<file path="config.mk">
export PLATFORM = ihp-sg13g2
export DESIGN_NAME = register_file
export DESIGN_NICKNAME = d
export VERILOG_FILES = /design/src/rtl/register_file.sv
export SDC_FILE = /design/constraint.sdc
export NUM_CORES = 1
export LEC_CHECK = 0
export ABC_AREA = 1
export BUFFER_PORTS_ARGS = -buffer_cell sg13g2_buf_2
export CAP_MARGIN = 20
export CORE_UTILIZATION = 50
export DETAILED_ROUTE_END_ITERATION = 7
export GPL_TIMING_DRIVEN = 0
export PLACE_DENSITY = 0.77
export SETUP_SLACK_MARGIN = 0.05
export SYNTH_ARGS = -nofsm -noshare
export SYNTH_HDL_FRONTEND = slang
export SYNTH_SLANG_ARGS = --single-unit
export TNS_END_PERCENT = 20
</file>
<file path="constraint.sdc">
create_clock -name clk -period 3.2 [get_ports clk]
set_clock_uncertainty 0.15 [all_clocks]
set_input_delay 0.16 -clock clk [delete_from_list [all_inputs] [get_ports clk]]
set_output_delay 0.16 -clock clk [all_outputs]
set_load 0.01 [all_outputs]
</file>
<file path="src/rtl/register_file.sv">
// Register file with two asynchronous read ports, one write port, an
// optional hard-wired zero register, optional write-to-read forwarding and
// a sequential clear engine that sweeps one register per clock.
module register_file #(
    parameter int WIDTH    = 16,
    parameter int DEPTH    = 8,
    parameter int ZERO_REG = 1,
    parameter int BYPASS   = 1,
    localparam int AW      = (DEPTH > 2) ? $clog2(DEPTH) : 1
) (
    input  logic             clk,
    input  logic             rst,
    input  logic             we,
    input  logic [AW-1:0]    waddr,
    input  logic [WIDTH-1:0] wdata,
    input  logic [AW-1:0]    raddr_a,
    output logic [WIDTH-1:0] rdata_a,
    input  logic [AW-1:0]    raddr_b,
    output logic [WIDTH-1:0] rdata_b,
    input  logic             clr_start,
    output logic             busy,
    output logic             wr_err
);

    // Clear engine states; one bit is enough for the two-state sequencer.
    localparam logic [0:0] IDLE  = 1'b0;
    localparam logic [0:0] CLEAR = 1'b1;

    // Address limits, widened by one bit so that the range test against
    // DEPTH is meaningful even when DEPTH is a power of two.
    localparam logic [AW:0]   DEPTH_EXT = (AW + 1)'(DEPTH);
    localparam logic [AW-1:0] LAST_PTR  = AW'(DEPTH - 1);

    logic [WIDTH-1:0] r_regs [DEPTH];
    logic [0:0]       r_state;
    logic [AW-1:0]    r_clrPtr;
    logic             r_wrErr;

    logic             w_busy;
    logic             w_waddrInRange;
    logic             w_waddrIsZeroReg;
    logic             w_writeAccept;
    logic             w_writeDrop;
    logic [AW-1:0]    w_raddr [2];
    logic [WIDTH-1:0] w_rdata [2];

    assign w_busy = (r_state == CLEAR);
    assign busy   = w_busy;
    assign wr_err = r_wrErr;

    assign w_raddr[0] = raddr_a;
    assign w_raddr[1] = raddr_b;
    assign rdata_a    = w_rdata[0];
    assign rdata_b    = w_rdata[1];

    // Write qualification: a write is only taken while the clear engine is
    // idle, reset is low and the target is a real, writable register.
    always_comb begin
        w_waddrInRange   = ({1'b0, waddr} < DEPTH_EXT);
        w_waddrIsZeroReg = (ZERO_REG != 0) && (waddr == '0);
        w_writeAccept    = we && !rst && !w_busy && w_waddrInRange && !w_waddrIsZeroReg;
        w_writeDrop      = we && !rst && !w_writeAccept;
    end

    // Storage update: reset wipes everything, the clear sweep owns the array
    // while it runs, otherwise an accepted write lands on its target.
    always_ff @(posedge clk) begin
        if (rst) begin
            for (int i = 0; i < DEPTH; i++) begin
                r_regs[i] <= '0;
            end
        end else if (w_busy) begin
            r_regs[r_clrPtr] <= '0;
        end else if (w_writeAccept) begin
            r_regs[waddr] <= wdata;
        end
    end

    // Clear sequencer: one register per edge from 0 up to DEPTH-1, then back
    // to idle; a start request arriving mid-sweep is simply not looked at.
    always_ff @(posedge clk) begin
        if (rst) begin
            r_state  <= IDLE;
            r_clrPtr <= '0;
        end else begin
            case (r_state)
                IDLE: begin
                    if (clr_start) begin
                        r_state  <= CLEAR;
                        r_clrPtr <= '0;
                    end
                end
                CLEAR: begin
                    if (r_clrPtr == LAST_PTR) begin
                        r_state  <= IDLE;
                        r_clrPtr <= '0;
                    end else begin
                        r_clrPtr <= r_clrPtr + AW'(1);
                    end
                end
                default: begin
                    r_state  <= IDLE;
                    r_clrPtr <= '0;
                end
            endcase
        end
    end

    // Dropped-write flag, raised for the single cycle after the attempt.
    always_ff @(posedge clk) begin
        if (rst) begin
            r_wrErr <= 1'b0;
        end else begin
            r_wrErr <= w_writeDrop;
        end
    end

    // Read ports: out-of-range and the zero register read as 0, a write
    // accepted this cycle is forwarded when enabled, otherwise array contents.
    always_comb begin
        for (int p = 0; p < 2; p++) begin
            w_rdata[p] = '0;
            if (({1'b0, w_raddr[p]} < DEPTH_EXT) &&
                !((ZERO_REG != 0) && (w_raddr[p] == '0))) begin
                if ((BYPASS != 0) && w_writeAccept && (w_raddr[p] == waddr)) begin
                    w_rdata[p] = wdata;
                end else begin
                    w_rdata[p] = r_regs[w_raddr[p]];
                end
            end
        end
    end

endmodule

</file>
<file path="ihp-sg13g2_excerpts/config.mk">
# From ihp-sg13g2/config.mk (excerpt)
# A value set with ?= is a default, which the design's own settings replace.
export DONT_USE_CELLS += \
sg13g2_lgcp_1 \
sg13g2_sighold \
sg13g2_slgcp_1 \
sg13g2_dfrbp_2
export CORE_MARGIN ?= 17.5
export PLACE_DENSITY ?= 0.65
export MIN_ROUTING_LAYER    ?= Metal2
export MAX_ROUTING_LAYER    ?= Metal5
</file>
<file path="ihp-sg13g2_excerpts/tech.lef">
# From ihp-sg13g2/lef/sg13g2_tech.lef (excerpt)
LAYER Metal1
  TYPE ROUTING ;
  DIRECTION HORIZONTAL ;
  PITCH 0.42 ;
  WIDTH 0.16 ;
END Metal1
LAYER Metal2
  TYPE ROUTING ;
  DIRECTION VERTICAL ;
  PITCH 0.48 ;
  WIDTH 0.20 ;
END Metal2
LAYER Metal3
  TYPE ROUTING ;
  DIRECTION HORIZONTAL ;
  PITCH 0.42 ;
  WIDTH 0.20 ;
END Metal3
LAYER Metal4
  TYPE ROUTING ;
  DIRECTION VERTICAL ;
  PITCH 0.48 ;
  WIDTH 0.20 ;
END Metal4
LAYER Metal5
  TYPE ROUTING ;
  DIRECTION HORIZONTAL ;
  PITCH 0.42 ;
  WIDTH 0.20 ;
END Metal5
# From ihp-sg13g2/lef/sg13g2_stdcell.lef (excerpt)
SITE CoreSite
  CLASS CORE ;
  SIZE 0.48 BY 3.78 ;
END CoreSite
</file>
<file path="ihp-sg13g2_excerpts/setRC.tcl">
# From ihp-sg13g2/setRC.tcl (excerpt)
# kohm/um and pF/um, for estimates until the routed wires are extracted.
set_layer_rc -layer Metal2 -resistance 2.53519E-03 -capacitance 1.69121E-04
set_layer_rc -layer Metal3 -resistance 1.54329E-03 -capacitance 1.82832E-04
set_layer_rc -layer Metal4 -resistance 6.31424E-04 -capacitance 1.66454E-04
set_layer_rc -layer Metal5 -resistance 6.84051E-04 -capacitance 8.57431E-05
set_wire_rc -signal -resistance 2.07259E-03 -capacitance 1.73072E-04
set_wire_rc -clock -resistance 2.48603E-03 -capacitance 1.44812E-04
</file>
<file path="ihp-sg13g2_excerpts/cells.lib">
/* Parts of the Liberty data used for synthesis and timing (excerpt, values as in the source).
   Cells: for some kinds of gate, the type with the most instances after synthesis of the first run.
   Some cells of the worst setup path after synthesis of the first run are included. Some of that
   path's arcs have their delay table, in full. Other cells, attributes and tables are omitted. */
/* ihp-sg13g2/lib/sg13g2_stdcell_typ_1p20V_25C.lib */
library (sg13g2_stdcell_typ_1p20V_25C) {
  delay_model : table_lookup;
  capacitive_load_unit (1,pf);
  leakage_power_unit : "1pW";
  time_unit : "1ns";
  voltage_unit : "1V";
  nom_temperature : 25;
  nom_voltage : 1.2;
  operating_conditions (sg13g2_stdcell_typ_1p20V_25C) {
    process : 1;
    temperature : 25;
    voltage : 1.2;
  }
  lu_table_template (TIMING_DELAY_7x7ds1) {
    variable_1 : input_net_transition;
    variable_2 : total_output_net_capacitance;
  }
  cell (sg13g2_a21oi_1) {
    area : 9.072;
    cell_leakage_power : 114.477;
    pin (Y) {
      direction : "output";
      function : "!((A1*A2)+B1)";
    }
    pin (A1) {
      direction : "input";
      capacitance : 0.00301392;
    }
    pin (A2) {
      direction : "input";
      capacitance : 0.00304949;
    }
    pin (B1) {
      direction : "input";
      capacitance : 0.00287829;
    }
  }
  cell (sg13g2_buf_8) {
    area : 23.5872;
    pin (X) {
      direction : "output";
      function : "A";
      timing () {
        related_pin : "A";
        timing_sense : positive_unate;
        timing_type : combinational;
        cell_fall (TIMING_DELAY_7x7ds1) {
          index_1 ("0.0186, 0.0966, 0.174, 0.3294, 0.6408, 1.263, 2.5074");
          index_2 ("0.001, 0.1872, 0.312, 0.5184, 0.864, 1.44, 2.4");
          values ( \
            "0.0630408, 0.128584, 0.164302, 0.222447, 0.319423, 0.480942, 0.749679", \
            "0.100198, 0.166951, 0.202729, 0.260967, 0.357986, 0.519298, 0.787991", \
            "0.124937, 0.193854, 0.229647, 0.287936, 0.384826, 0.546217, 0.814808", \
            "0.160674, 0.234479, 0.270332, 0.328381, 0.425315, 0.58644, 0.855168", \
            "0.209615, 0.292884, 0.329405, 0.386781, 0.483137, 0.643491, 0.912004", \
            "0.270826, 0.368124, 0.405768, 0.465241, 0.5607, 0.720198, 0.98756", \
            "0.347584, 0.465706, 0.509064, 0.569767, 0.666411, 0.82741, 1.09411" \
          );
        }
      }
    }
    pin (A) {
      direction : "input";
      capacitance : 0.00856578;
    }
  }
  cell (sg13g2_dfrbpq_1) {
    area : 48.9888;
    pin (Q) {
      direction : "output";
      function : "IQ";
      timing () {
        related_pin : "CLK";
        timing_sense : non_unate;
        timing_type : rising_edge;
        cell_fall (TIMING_DELAY_7x7ds1) {
          index_1 ("0.0186, 0.0966, 0.174, 0.3294, 0.6408, 1.263, 2.5074");
          index_2 ("0.001, 0.0234, 0.039, 0.0648, 0.108, 0.18, 0.3");
          values ( \
            "0.154285, 0.209118, 0.243731, 0.300859, 0.396453, 0.555453, 0.820278", \
            "0.191894, 0.246853, 0.281603, 0.338701, 0.434144, 0.593605, 0.857955", \
            "0.217177, 0.272107, 0.306819, 0.363899, 0.459339, 0.618299, 0.883161", \
            "0.253708, 0.308658, 0.343414, 0.400468, 0.495945, 0.654813, 0.919667", \
            "0.304544, 0.359502, 0.394272, 0.451322, 0.546755, 0.705678, 0.97054", \
            "0.373717, 0.428682, 0.463415, 0.520528, 0.615938, 0.774976, 1.03977", \
            "0.460282, 0.51517, 0.549932, 0.607023, 0.702482, 0.861511, 1.12629" \
          );
        }
      }
    }
    pin (CLK) {
      direction : "input";
      capacitance : 0.00276968;
    }
    pin (D) {
      direction : "input";
      capacitance : 0.00141962;
    }
    pin (RESET_B) {
      direction : "input";
      capacitance : 0.00508666;
    }
    ff (IQ,IQN) {
      clear : "RESET_B'";
      clocked_on : "CLK";
      next_state : "D";
    }
  }
  cell (sg13g2_nand2_2) {
    area : 10.8864;
    pin (Y) {
      direction : "output";
      function : "!(A*B)";
      timing () {
        related_pin : "A";
        timing_sense : negative_unate;
        timing_type : combinational;
        cell_fall (TIMING_DELAY_7x7ds1) {
          index_1 ("0.0186, 0.0966, 0.174, 0.3294, 0.6408, 1.263, 2.5074");
          index_2 ("0.001, 0.0468, 0.078, 0.1296, 0.216, 0.36, 0.6");
          values ( \
            "0.027759, 0.128487, 0.194985, 0.3049, 0.488909, 0.795165, 1.30555", \
            "0.0486642, 0.169885, 0.237191, 0.347275, 0.531201, 0.837848, 1.34838", \
            "0.0604594, 0.205843, 0.277278, 0.388975, 0.572965, 0.879277, 1.39052", \
            "0.0763355, 0.262417, 0.345925, 0.467489, 0.655471, 0.962134, 1.4726", \
            "0.099341, 0.346731, 0.452737, 0.598365, 0.809961, 1.12933, 1.64114", \
            "0.131764, 0.467953, 0.607116, 0.796369, 1.05556, 1.42464, 1.97195", \
            "0.178595, 0.631576, 0.82412, 1.07624, 1.41814, 1.88283, 2.53313" \
          );
        }
      }
    }
    pin (A) {
      direction : "input";
      capacitance : 0.00559162;
    }
    pin (B) {
      direction : "input";
      capacitance : 0.00571313;
    }
  }
  cell (sg13g2_nand3_1) {
    area : 9.072;
    cell_leakage_power : 87.1848;
    pin (Y) {
      direction : "output";
      function : "!(A*B*C)";
    }
    pin (A) {
      direction : "input";
      capacitance : 0.00287977;
    }
    pin (B) {
      direction : "input";
      capacitance : 0.00300949;
    }
    pin (C) {
      direction : "input";
      capacitance : 0.00297917;
    }
  }
  cell (sg13g2_o21ai_1) {
    area : 9.072;
    cell_leakage_power : 126.64;
    pin (Y) {
      direction : "output";
      function : "!((A1+A2)*B1)";
    }
    pin (A1) {
      direction : "input";
      capacitance : 0.00337155;
    }
    pin (A2) {
      direction : "input";
      capacitance : 0.0033406;
    }
    pin (B1) {
      direction : "input";
      capacitance : 0.00320963;
    }
  }
}
</file>
* Yosys cells after proc, flatten, opt, wreduce, memory -nomap -nowiden
Memory sizes are Yosys's and may differ from the RTL's.
Index checks and enable logic that the tools add are counted.
** Word-level totals
- Memories :: 1
- Word-level logic and storage cells :: 50
- Output and inout port bits :: 34
- Bits of input ports :: 29
- Memory bits (writable) :: 128
- Bits in registers :: 5
** Cells by class
- Reduce and logical (&&, ||, !) cells :: 15
- Equality and inequality tests :: 4
- Muxes and demuxes :: 25
- Add/sub/neg operators :: 1
- Bitwise logic cells :: 1
** Memories
- r_regs :: depth 8, bits a word 16, rd ports 2, clocked after memory_dff 0, wr ports 8, line 34 : logic [WIDTH-1:0] r_regs [DEPTH];
** Operators with widths (number)
- $mux W16 :: 6
- $reduce_or A16 Y1 :: 2
- $mux W1 :: 13
- $mux W3 :: 4
- $logic_not A3 Y1 :: 3
- $eq A3 B3 Y1 :: 2
- $logic_and A1 B1 Y1 :: 6
- $pmux W3 S2 :: 1
- $logic_not A1 Y1 :: 4
- $add A3 B1 Y3 const B :: 1
- $eq A3 B3 Y1 const B :: 1
- $ne A2 B2 Y1 const B :: 1
- $pmux W1 S2 :: 1
- $not A1 Y1 :: 1

* Depth between registers and ports, before layout
Gate-level depths: netlist of the first run.
- Depth in word-level cells :: 10
- Mapped depth :: 13

* Worst setup path before layout of the first run
OpenSTA, ideal clock, no wires.
- Path type :: reg-to-output
- From :: reg r_state, in the netlist busy
- To :: out rdata_a[0]
- Stages on the path, launching flop included :: 11
- Arrival time :: 1.031 ns
- Slack :: 1.859 ns
- Path buffers :: 3
- Cell sequence :: dfrbpq_1 -> nor3_2 -> nand2_2 -> buf_8 -> nor2_1 -> nand2_1 -> buf_4 -> inv_4 -> buf_8 -> a21oi_1 -> a21oi_1
** Between the ends
- Cells in the longest elaborated chain, start to end :: 6
** RTL lines
- from (decl) :: line 35 : logic [0:0] r_state;
- from (signal assigned) :: line 83 : r_state <= IDLE;
- from (signal assigned) :: line 89 : r_state <= CLEAR;
- from (signal assigned) :: line 95 : r_state <= IDLE;
- $logic_not A1 Y1 :: line 61 : w_writeAccept = we && !rst && !w_busy && w_waddrInRange && !w_waddrIsZeroReg;
- $logic_and A1 B1 Y1 (2 in series) :: line 61
- $logic_and A1 B1 Y1 :: line 125 : if ((BYPASS != 0) && w_writeAccept && (w_raddr[p] == waddr)) begin
- $mux W16 :: line 125
- $mux W16 :: line 123 : if (({1'b0, w_raddr[p]} < DEPTH_EXT) &&
- to (decl) :: line 17 : output logic [WIDTH-1:0] rdata_a,
Every way passes these cells.

* Worst setup path in the final report of the first run
- From :: reg r_state, in the netlist busy
- To :: out rdata_a[4]
Same word-level chain as after synthesis.

* Cells and area after synthesis of the first run, for the excerpt's cell types
** Cells by type
- nand3_1 :: number 219, total area 1986.8 um^2
- a21oi_1 :: number 157, total area 1424.3 um^2
- o21ai_1 :: number 143, total area 1297.3 um^2
- dfrbpq_1 :: number 133, total area 6515.5 um^2
- nand2_2 :: number 39, total area 424.6 um^2
- buf_8 :: number 19, total area 448.2 um^2
- types not in the excerpt (22) :: number 495, total area 3884.5 um^2
- total :: number 1205, total area 15981.1 um^2

* Worst setup path after synthesis of the first run, arc by arc
OpenSTA, ideal clock, no wires.
** Launch
- Path type :: reg-to-output
- Launch clock arrival :: 0.0000 ns
** Arc by arc
- dfrbpq_1 :: pins CLK -> Q, edge in and out rise -> fall, slew at the input 0.0000 ns, fanout 6, output load 0.0277 pF, cell delay 0.2097 ns, arrival at the output 0.2097 ns
- nor3_2 :: pins A -> Y, edge in and out fall -> rise, slew at the input 0.0916 ns, fanout 2, output load 0.0086 pF, cell delay 0.1276 ns, arrival at the output 0.3374 ns
- nand2_2 :: pins A -> Y, edge in and out rise -> fall, slew at the input 0.0932 ns, fanout 5, output load 0.0306 pF, cell delay 0.1256 ns, arrival at the output 0.4630 ns
- buf_8 :: pins A -> X, edge in and out fall -> fall, slew at the input 0.1088 ns, fanout 10, output load 0.0352 pF, cell delay 0.1164 ns, arrival at the output 0.5794 ns
- nor2_1 :: pins B -> Y, edge in and out fall -> rise, slew at the input 0.0317 ns, fanout 1, output load 0.0029 pF, cell delay 0.0508 ns, arrival at the output 0.6302 ns
- nand2_1 :: pins A -> Y, edge in and out rise -> fall, slew at the input 0.0457 ns, fanout 1, output load 0.0036 pF, cell delay 0.0495 ns, arrival at the output 0.6797 ns
- buf_4 :: pins A -> X, edge in and out fall -> fall, slew at the input 0.0377 ns, fanout 10, output load 0.0386 pF, cell delay 0.0978 ns, arrival at the output 0.7775 ns
- inv_4 :: pins A -> Y, edge in and out fall -> rise, slew at the input 0.0442 ns, fanout 5, output load 0.0206 pF, cell delay 0.0378 ns, arrival at the output 0.8152 ns
- buf_8 :: pins A -> X, edge in and out rise -> rise, slew at the input 0.0329 ns, fanout 10, output load 0.0295 pF, cell delay 0.0740 ns, arrival at the output 0.8892 ns
- a21oi_1 :: pins B1 -> Y, edge in and out rise -> fall, slew at the input 0.0287 ns, fanout 1, output load 0.0030 pF, cell delay 0.0301 ns, arrival at the output 0.9194 ns
- a21oi_1 :: pins A1 -> Y, edge in and out fall -> rise, slew at the input 0.0517 ns, fanout 1, output load 0.0100 pF, cell delay 0.1119 ns, arrival at the output 1.0313 ns
** End of the path
- Arrival time :: 1.0313 ns
- Data required time :: 2.8900 ns
- Slack :: 1.8587 ns

==> key figures, run 1 <==
Run status
  – Status: finished with violations
  – Failing checks: max-fanout violations

Logic synthesis
  – Yosys cell types: 28
  – Synthesized area per cell: 13.3 µm²
  – Ys flop type: dfrbpq_1
  – Gate Count Post-Synth: 1205
  – Seq/Total Area, Yosys: 0.408
  – Ys Warns: 1
  – Synth Cell Area: 16000 µm²
  – Yosys reg bits: 133

Clock tree
  – Clk slew on worst S/H paths: 0.02 ns
  – CTS root buf: buf_8
  – Clock sink count: 133
  – Post-cts resize count: 0
  – Skew-Pair Late Insertion Delay: 0.37 ns
  – Clock Path Buffers: 3
  – Setup Buffers After CTS: 0
  – H-Tree Depth: 5
  – CTS Buf Count: 49
  – CTS tree: built

Critical path
  – CP Capture Type: primary output
  – Crit Path Category: flip-flop to primary output
  – Slowest CP cell: dfrbpq_1
  – Cell mode on critical path: buf_1
  – CP Launch Type: flip-flop
  – Required time of the worst setup path: 2.89 ns
  – Critical Path, Cell by Cell: nor3_2 -> nand2_2 -> buf_8 -> buf_1 -> nor2_1 -> nand2_1 -> buf_4 -> buf_1 -> inv_4 -> buf_8 -> buf_1 -> a21oi_1 -> a21oi_1 -> buf_2
  – Critical path peak fanout: 8
  – Arrival time worst endpoint: 2.42 ns
  – Crit-path max cell delay: 0.25 ns

Floorplanning
  – TAP cells: 0
  – Die height: 214 µm
  – Die area: 45700 µm²
  – Die Span X: 214 µm
  – Io pins: 63
  – Number of core rows: 46
  – Core Box Area: 31000 µm²
  – Initial core utilization: 0.516

Detailed routing
  – Initial drt markers: 1015
  – Pre-antenna DRT Iters: 5
  – Routed vias/inst: 6.48
  – Post-DRT Antenna Nets: 0
  – Routed wl Metal3: 20600 µm
  – Drt wl/cell: 30.7 µm
  – Metal2 WL: 20300 µm
  – DRC Markers: 0
  – Via count: 9994
  – Metal4 WL: 6010 µm
  – Routed WL: 47400 µm

Global routing
  – GRT Overall Usage: 0.138
  – First-pass GRT wire length: 70300 µm
  – Largest net degree at the start of global routing: 17
  – Congestion Overflow GR: 0
  – Vias in the first global route: 9370
  – Initial antenna violation count: 0

Layout
  – ANT cells: 0
  – Final nets: 1569
  – Layout cell share with drive strength beyond 1: 0.137
  – Fill cell count: 1684
  – Multi-input gate area: 7520 µm²
  – Storage element area: 6520 µm²
  – Final Util: 0.637
  – Cell area after layout: 19700 µm²
  – Area added between synthesis and finish: 23.5%

STA
  – Max Fclk: 366 MHz
  – Max-fanout violation count: 1
  – Final worst-path cycle share: 0.854
  – Setup TNS: 0 ns
  – Worst slew pin tran: 0.339 ns
  – Final Hold Vio Count: 0
  – Slew HR: 0.865
  – Crit path time final: 2.73 ns
  – Final setup vio count: 0
  – Unrepaired setup endpoints after global routing: false
  – Final-report max-slew violation count: 0

Place
  – Placer Congestion: 0.600
  – Cell Area, Placed: 18100 µm²
  – IO buf count: 56
  – Hpwl dp: 37600 µm

Power and ir drop
  – Power Total: 4.79 mW
  – VDD IR max: 0.00715 V
  – Leak: 806 nW
  – Cell area power density: 243 nW/µm²

Run
  – Maxcap violations: 0

Hold path
  – Hold WC Path Type: input pin to flip-flop
==> synthesized netlist by cell type (10+ instances only) <==
cell type  number  share of area
nor2_1         15         0.0068
nand3_1       219           0.12
inv_1          97          0.033
nor2_2         10         0.0068
a21oi_1       157          0.089
o21ai_1       143          0.081
and2_1         10         0.0057
nand2_1       205          0.093
nand2_2        39          0.027
buf_8          19          0.028
nor2b_1        20          0.011
buf_2          16         0.0091
dfrbpq_1      133           0.41
nor3_1         19          0.011
buf_1          68          0.031
==> report_power, final <==
group / switching (mW) / total, mW / internal [mW]
logic: 0.277 / 0.406 / 0.129
clock network: 0.627 / 2.11 / 1.49
registers: 0.00534 / 2.27 / 2.26
total: 0.910 / 4.79 / 3.88
==> per-stage QoR <==
step	hold WS (ns)	setup WS (ns)	std cells
6_report	0.0555	0.467	1543
5_1_grt	0.0716	0.303	1543
4_1_cts	0.0310	0.471	1543
3_5_place_dp	0.133	0.886	1482
3_3_place_gp	0.132	1.51	1393
2_1_floorplan	0.102	1.86	1337
==> critical path: cells and delay by family, from the launching register on <==
kind	cells	cell delay, ns
DFF	1	0.25
buffers and inverters	8	1.10
and+or+nand+nor	4	0.47
AOI/OAI and AO/OA	2	0.24
==> cell usage in the layout (no fill, tap or decap), types with 15 or more instances in the layout <==
| cell | netlist | routed |
|---|---|---|
| nand2_2 | 39 | 39 |
| nand2_1 | 205 | 205 |
| nand3_1 | 219 | 219 |
| nor3_1 | 19 | 19 |
| dfrbpq_1 | 133 | 133 |
| buf_16 | 3 | 19 |
| inv_1 | 97 | 102 |
| nor2b_1 | 20 | 20 |
| o21ai_1 | 143 | 143 |
| buf_8 | 19 | 52 |
| buf_1 | 68 | 157 |
| a21oi_1 | 157 | 157 |
| buf_2 | 16 | 72 |
| nor2_1 | 15 | 15 |
| tiehi | 1 | 133 |
==> metal layers <==
metal,track usage,up-vias,share of wire
Metal2,0.323,4507,0.43
Metal5,0.00100,-,0.010
Metal1,-,4671,-
Metal3,0.217,750,0.44
Metal4,0.0237,66,0.13
==> timing repair <==
| action | CTS | global route |
|---|---|---|
| hold buffers | 7 | 0 |
| setup endpoints to repair | 0 | 0 |
| hold endpoints to repair | 18 | 0 |
==> final cells by class <==
class / instances / area share
Timing Repair Buffer: 152 / 0.0643
Sequential cell: 133 / 0.330
Tie cell: 133 / 0.0489
Clock buffer: 49 / 0.0762
Multi-Input combinational cell: 854 / 0.381
Clock inverter: 5 / 0.00138
Inverter: 106 / 0.0328
Buffer: 111 / 0.0656
==> flip-flops by register name (all words and copies together) (netlist names) <==
register  cells
busy          1
r_clrPtr      3
r_regs      128
wr_err        1
==> final timing paths <==
path	depth (start not counted)	endpoint	from	slack [ns]
worst max register to register	12	r_regs[6][12]	busy	1.17
worst min-delay path	6	wr_err	waddr[2]	0.06
worst max-delay path	14	rdata_a[4]	busy	0.47
worst min register to register	2	r_regs[3][1]	r_regs[3][1]	0.14
==> kinds of logic after synthesis <==
kind of cell           after synthesis  share of synthesized area
AND/OR/NAND/NOR                    541                      0.289
AO/OA/AOI/OAI                      307                      0.176
buffers and inverters              217                      0.122
flip-flops                         133                      0.408
XOR/XNOR                             6                    0.00545
other                                1                   0.000454
(Power assumes the default switching activity.)
==> run 2: changes to the inputs <==
BUFFER_PORTS_ARGS = default   (was -buffer_cell sg13g2_buf_2)
DONT_BUFFER_PORTS = 1   (was default)
PLACE_DENSITY = 0.75   (was 0.77)
==> run 2 against run 1 <==
Against the previous run: the flow still finishes with violations (max-fanout violations); via count shrank 1.2%; clock-buffer cell count is the same; sequential share of layout area grew 0.64 points; flip-flop and latch count is the same; first-iteration DRC count shrank 18%; maximum frequency grew 2.4%; largest cell class unchanged.
==> key figures, run 2 (synthesis results as in run 1) <==
Run status
  – Status: finished with violations
  – Failing checks: max-fanout violations

Detailed routing
  – Routed WL: 47500 µm
  – DRC Markers: 0
  – Initial drt markers: 834
  – Post-DRT Antenna Nets: 0
  – Pre-antenna DRT Iters: 5
  – Via count: 9870
  – Drt wl/cell: 31.8 µm
  – Routed vias/inst: 6.60

STA
  – Final Hold Vio Count: 0
  – Worst slew pin tran: 0.324 ns
  – Unrepaired setup endpoints after global routing: false
  – Final hold slack: 0.0112 ns
  – Max Fclk: 375 MHz
  – Final worst-path cycle share: 0.834
  – Max-fanout violation count: 1
  – Slew HR: 0.871
  – Final-report max-slew violation count: 0
  – Final setup vio count: 0
  – Setup WS post-layout: 0.532 ns
  – Setup TNS: 0 ns
  – Crit path time final: 2.67 ns

Clock tree
  – CTS Buf Count: 49
  – Clk slew on worst S/H paths: 0.03 ns
  – CTS tree: built
  – CTS root buf: buf_8
  – Skew-Pair Late Insertion Delay: 0.37 ns
  – Post-cts resize count: 0
  – Clock sink count: 133
  – Clock Path Buffers: 3
  – H-Tree Depth: 5

Floorplanning
  – Die Span X: 214 µm
  – Die area: 45700 µm²
  – Core Box Area: 31000 µm²
  – Number of core rows: 46
  – Die height: 214 µm
  – TAP cells: 0
  – Io pins: 63
  – Initial core utilization: 0.516

Critical path
  – Arrival time worst endpoint: 2.36 ns
  – Required time of the worst setup path: 2.89 ns
  – CP Capture Type: primary output
  – Crit Path Category: flip-flop to primary output
  – CP Launch Type: flip-flop
  – Critical path peak fanout: 8

Global routing
  – Vias in the first global route: 9143
  – Congestion Overflow GR: 0
  – Initial antenna violation count: 0
  – GRT Overall Usage: 0.137
  – Largest net degree at the start of global routing: 17
  – First-pass GRT wire length: 68900 µm

Place
  – Hpwl dp: 37200 µm
  – Post-Place Setup Slack: 0.978 ns
  – IO buf count: 0
  – Placer Congestion: 0.628

Layout
  – Final nets: 1521
  – Largest registers: r_regs x128, r_clrPtr x3
  – Number of flip-flops in the largest register: 128
  – Final Util: 0.625
  – Area added between synthesis and finish: 21.2%
  – Most frequent cells in the layout: 219 x nand3_1, 205 x nand2_1, 157 x buf_1, 157 x a21oi_1, 143 x o21ai_1
  – Fill cell count: 1681
  – ANT cells: 0
  – Most common cell after layout, fill and taps aside: nand3_1
  – Reg with most FFs: r_regs
  – Layout cell share with drive strength beyond 1: 0.104

Power and ir drop
  – Cell area power density: 246 nW/µm²
  – VDD IR max: 0.0140 V
  – Leak: 834 nW

Hold path
  – Hold WC Path Type: input pin to flip-flop

Run
  – Maxcap violations: 0
run 2: final timing paths:
check,endpoint,slack [ns],startpoint,cells after the start
max,rdata_a[5],0.53,busy,13
min,r_regs[1][12],0.01,wdata[12],4
max reg2reg,r_regs[5][12],1.05,busy,14
min reg2reg,r_regs[6][12],0.14,r_regs[6][12],2
run 2: power by group:
| group | switching (mW) | internal [mW] |
|---|---|---|
| clock network | 0.632 | 1.49 |
| registers | 0.00582 | 2.26 |
| logic | 0.267 | 0.111 |
run 2: per-stage QoR:
step                      area [µm²]  instances  total power, mW
after global placement         16900       1337             2.61
after floorplan                16900       1337             2.51
after CTS                      19400       1495             4.76
final                          19400       1495             4.76
after global routing           19400       1495             4.88
after detailed placement       17600       1426             2.64
run 2: timing repair:
| action | CTS | global route |
|---|---|---|
| endpoints found under the hold margin | 53 | 0 |
| setup buffers | 0 | 0 |
| hold buffers | 15 | 0 |
| setup endpoints to repair | 0 | 0 |
run 2: per-layer routing:
layer   vias to the layer above  GRT usage  part of all wire  wire (µm)
Metal1                     4569          -                 -          -
Metal2                     4467      0.317              0.43      20300
Metal3                      795      0.220              0.44      20800
Metal4                       39     0.0238              0.13       6050
Metal5                        -          0            0.0090        427
run 2: layout make-up:
type                            count  area [µm²]  share of cell area
Multi-Input combinational cell    854        7520               0.388
Sequential cell                   133        6520               0.337
Clock buffer                       49        1500              0.0777
Buffer                            111        1300              0.0669
Tie cell                          133         965              0.0499
Timing Repair Buffer              104         891              0.0460
Inverter                          106         648              0.0335
Clock inverter                      5        27.2             0.00141
run 2: worst max-delay path: stages, from the launching register on:
cell	delay (ns)
dfrbpq_1	0.26
nor3_2	0.15
nand2_2	0.15
buf_8	0.12
buf_1	0.20
nor2_1	0.11
nand2_1	0.08
buf_4	0.09
buf_1	0.17
inv_4	0.08
buf_8	0.08
buf_1	0.21
a21oi_1	0.09
a21oi_1	0.20
==> run 3: changes to the inputs <==
PLACE_DENSITY = 0.77   (was 0.75)
clock period = 2.3 ns   (was 3.2 ns; I/O delays follow)
==> run 3 against run 2 <==
Against the previous run: non-clock buffer count increased by 11; global-route usage increased by 0.11 points; die area unchanged; the run still ends with max-fanout violations unresolved; flip-flop and latch count unchanged; highest routed layer unchanged; wire length increased by 1.0%; clock power increased by 40%; sequential power increased by 39%; hold slack improved by 0.13 ns; total power increased by 40%.
==> key figures, run 3 (synthesis results as in run 1) <==
Run status
  – Status: finished with violations
  – Failing checks: max-fanout violations

Critical path
  – Crit-path max cell delay: 0.27 ns
  – FF-to-FF setup slack: 0.16 ns
  – Worst path depth: 15
  – CP Launch Type: flip-flop
  – Critical Path, Cell by Cell: nor3_2 -> nand2_2 -> buf_1 -> inv_4 -> nor2_2 -> a21oi_2 -> buf_8 -> buf_1 -> nand2_2 -> buf_8 -> inv_8 -> buf_16 -> buf_1 -> nand2_2 -> nand2_1
  – Crit Path Category: flip-flop to flip-flop
  – Reg2reg start: busy
  – CP Capture Type: flip-flop
  – Worst Path Buf+Inv: 8
  – CP endpoint: r_regs[1][13]
  – Critical path peak fanout: 8
  – Worst Setup SP: busy
  – Top Family by Delay on Critical Path: buffers and inverters
  – Required time of the worst setup path: 2.40 ns
  – Reg-to-Reg End: r_regs[1][13]
  – Arrival time worst endpoint: 2.24 ns
  – Worst r2r path cells: 15
  – Slowest CP cell: buf_1

Floorplanning
  – Number of core rows: 46
  – Io pins: 63
  – Die height: 214 µm
  – TAP cells: 0
  – Core Box Area: 31000 µm²
  – Die area: 45700 µm²
  – Initial core utilization: 0.516
  – Die Span X: 214 µm

STA
  – Slew HR: 0.871
  – Setup TNS: 0 ns
  – Unrepaired setup endpoints after global routing: true
  – Final-report max-slew violation count: 0
  – Max-fanout violation count: 1
  – Final Hold Vio Count: 0
  – Final setup vio count: 0
  – Worst slew pin tran: 0.324 ns
  – Final worst-path cycle share: 0.931
  – Max Fclk: 467 MHz
  – Crit path time final: 2.14 ns

Place
  – Cell Area, Placed: 17600 µm²
  – Placer Congestion: 0.646
  – IO buf count: 0
  – Hpwl dp: 36800 µm

Global routing
  – Largest net degree at the start of global routing: 17
  – First-pass GRT wire length: 69500 µm
  – GRT Overall Usage: 0.138
  – Vias in the first global route: 9157
  – Congestion Overflow GR: 0
  – Initial antenna violation count: 0

Clock tree
  – Skew-Pair Late Insertion Delay: 0.37 ns
  – CTS root buf: buf_8
  – CTS tree: built
  – Clock sink count: 133
  – Clock Path Buffers: 3
  – CTS Buf Count: 49
  – Clk slew on worst S/H paths: 0.02 ns
  – H-Tree Depth: 5

Power and ir drop
  – Leak: 827 nW
  – VDD IR max: 0.0154 V
  – Cell area power density: 341 nW/µm²

Layout
  – Reg with most FFs: r_regs
  – Most common cell after layout, fill and taps aside: nand3_1
  – Most frequent cells in the layout: 219 x nand3_1, 205 x nand2_1, 153 x buf_1
  – ANT cells: 0
  – Fill cell count: 1642
  – Largest registers: r_regs x128, r_clrPtr x3
  – Final Util: 0.633
  – Number of flip-flops in the largest register: 128
  – Layout cell share with drive strength beyond 1: 0.114
  – Final nets: 1532
  – Area added between synthesis and finish: 22.6%
  – Cell area after layout: 19600 µm²

Hold path
  – Hold WC Path Type: flip-flop to flip-flop

Detailed routing
  – Routed wl Metal3: 20900 µm
  – Routed WL: 48000 µm
  – Routed vias/inst: 6.67
  – Via count: 10.0k
  – Pre-antenna DRT Iters: 5
  – Metal4 WL: 6280 µm
  – Drt wl/cell: 31.9 µm
  – Post-DRT Antenna Nets: 0
  – Initial drt markers: 940
  – Metal2 WL: 20400 µm
  – DRC Markers: 0

Run
  – Maxcap violations: 0
-- run 3: metrics by stage --
stage | worst slack [ns] | cells | hold slack, ns | power, mW
final | 0.159 | 1506 | 0.142 | 6.67
after global routing | 0.0235 | 1506 | 0.131 | 6.82
after CTS | 0.0136 | 1505 | 0.115 | 6.64
after detailed placement | 0.0979 | 1426 | 0.0738 | 3.67
after global placement | 0.727 | 1337 | 0.0744 | 3.62
after floorplan | 0.966 | 1337 | 0.0572 | 3.49
-- run 3: area by class of cell --
type	instances	area, µm²	area share
plain buffers	111	1300	0.0661
repair buffers	115	1070	0.0548
clock inverters	5	27.2	0.00139
clock buffers	49	1500	0.0767
flip-flops and latches	133	6520	0.333
multi-input cells	854	7570	0.386
inverters	106	648	0.0330
tie cells	133	965	0.0493
-- run 3: worst min-delay path by stage --
stage	from	endpoint	slack [ns]	cells after the start
2_1_floorplan	we	wr_err	0.06	2
3_3_place_gp	we	wr_err	0.07	2
3_5_place_dp	we	wr_err	0.07	2
4_1_cts	clr_start	busy	0.12	3
5_1_grt	clr_start	busy	0.13	3
6_report	r_regs[3][7]	r_regs[3][7]	0.14	2
-- run 3: per-layer routing --
metal,up-vias,GRT usage,share of wire
Metal5,-,0.00139,0.0090
Metal3,792,0.220,0.44
Metal4,54,0.0247,0.13
Metal1,4604,-,-
Metal2,4592,0.319,0.42
-- run 3: worst min-delay path: stages (launching register included) --
cell	delay [ns]
dfrbpq_1	0.17
nand3_1	0.04
nand2_1	0.04
-- run 3: repair_timing --
item | in CTS | in global routing
hold endpoints to repair | 111 | 0
pin swaps | 1 | 2
setup buffers | 1 | 1
resized for setup | 10 | 9
setup endpoints to repair | 15 | 39
hold buffers | 24 | 0
-- run 3: power by group --
part	switching (mW)	internal, mW	total, mW
Sequential	0.00809	3.15	3.16
Clock	0.907	2.07	2.97
Combinational	0.377	0.166	0.543
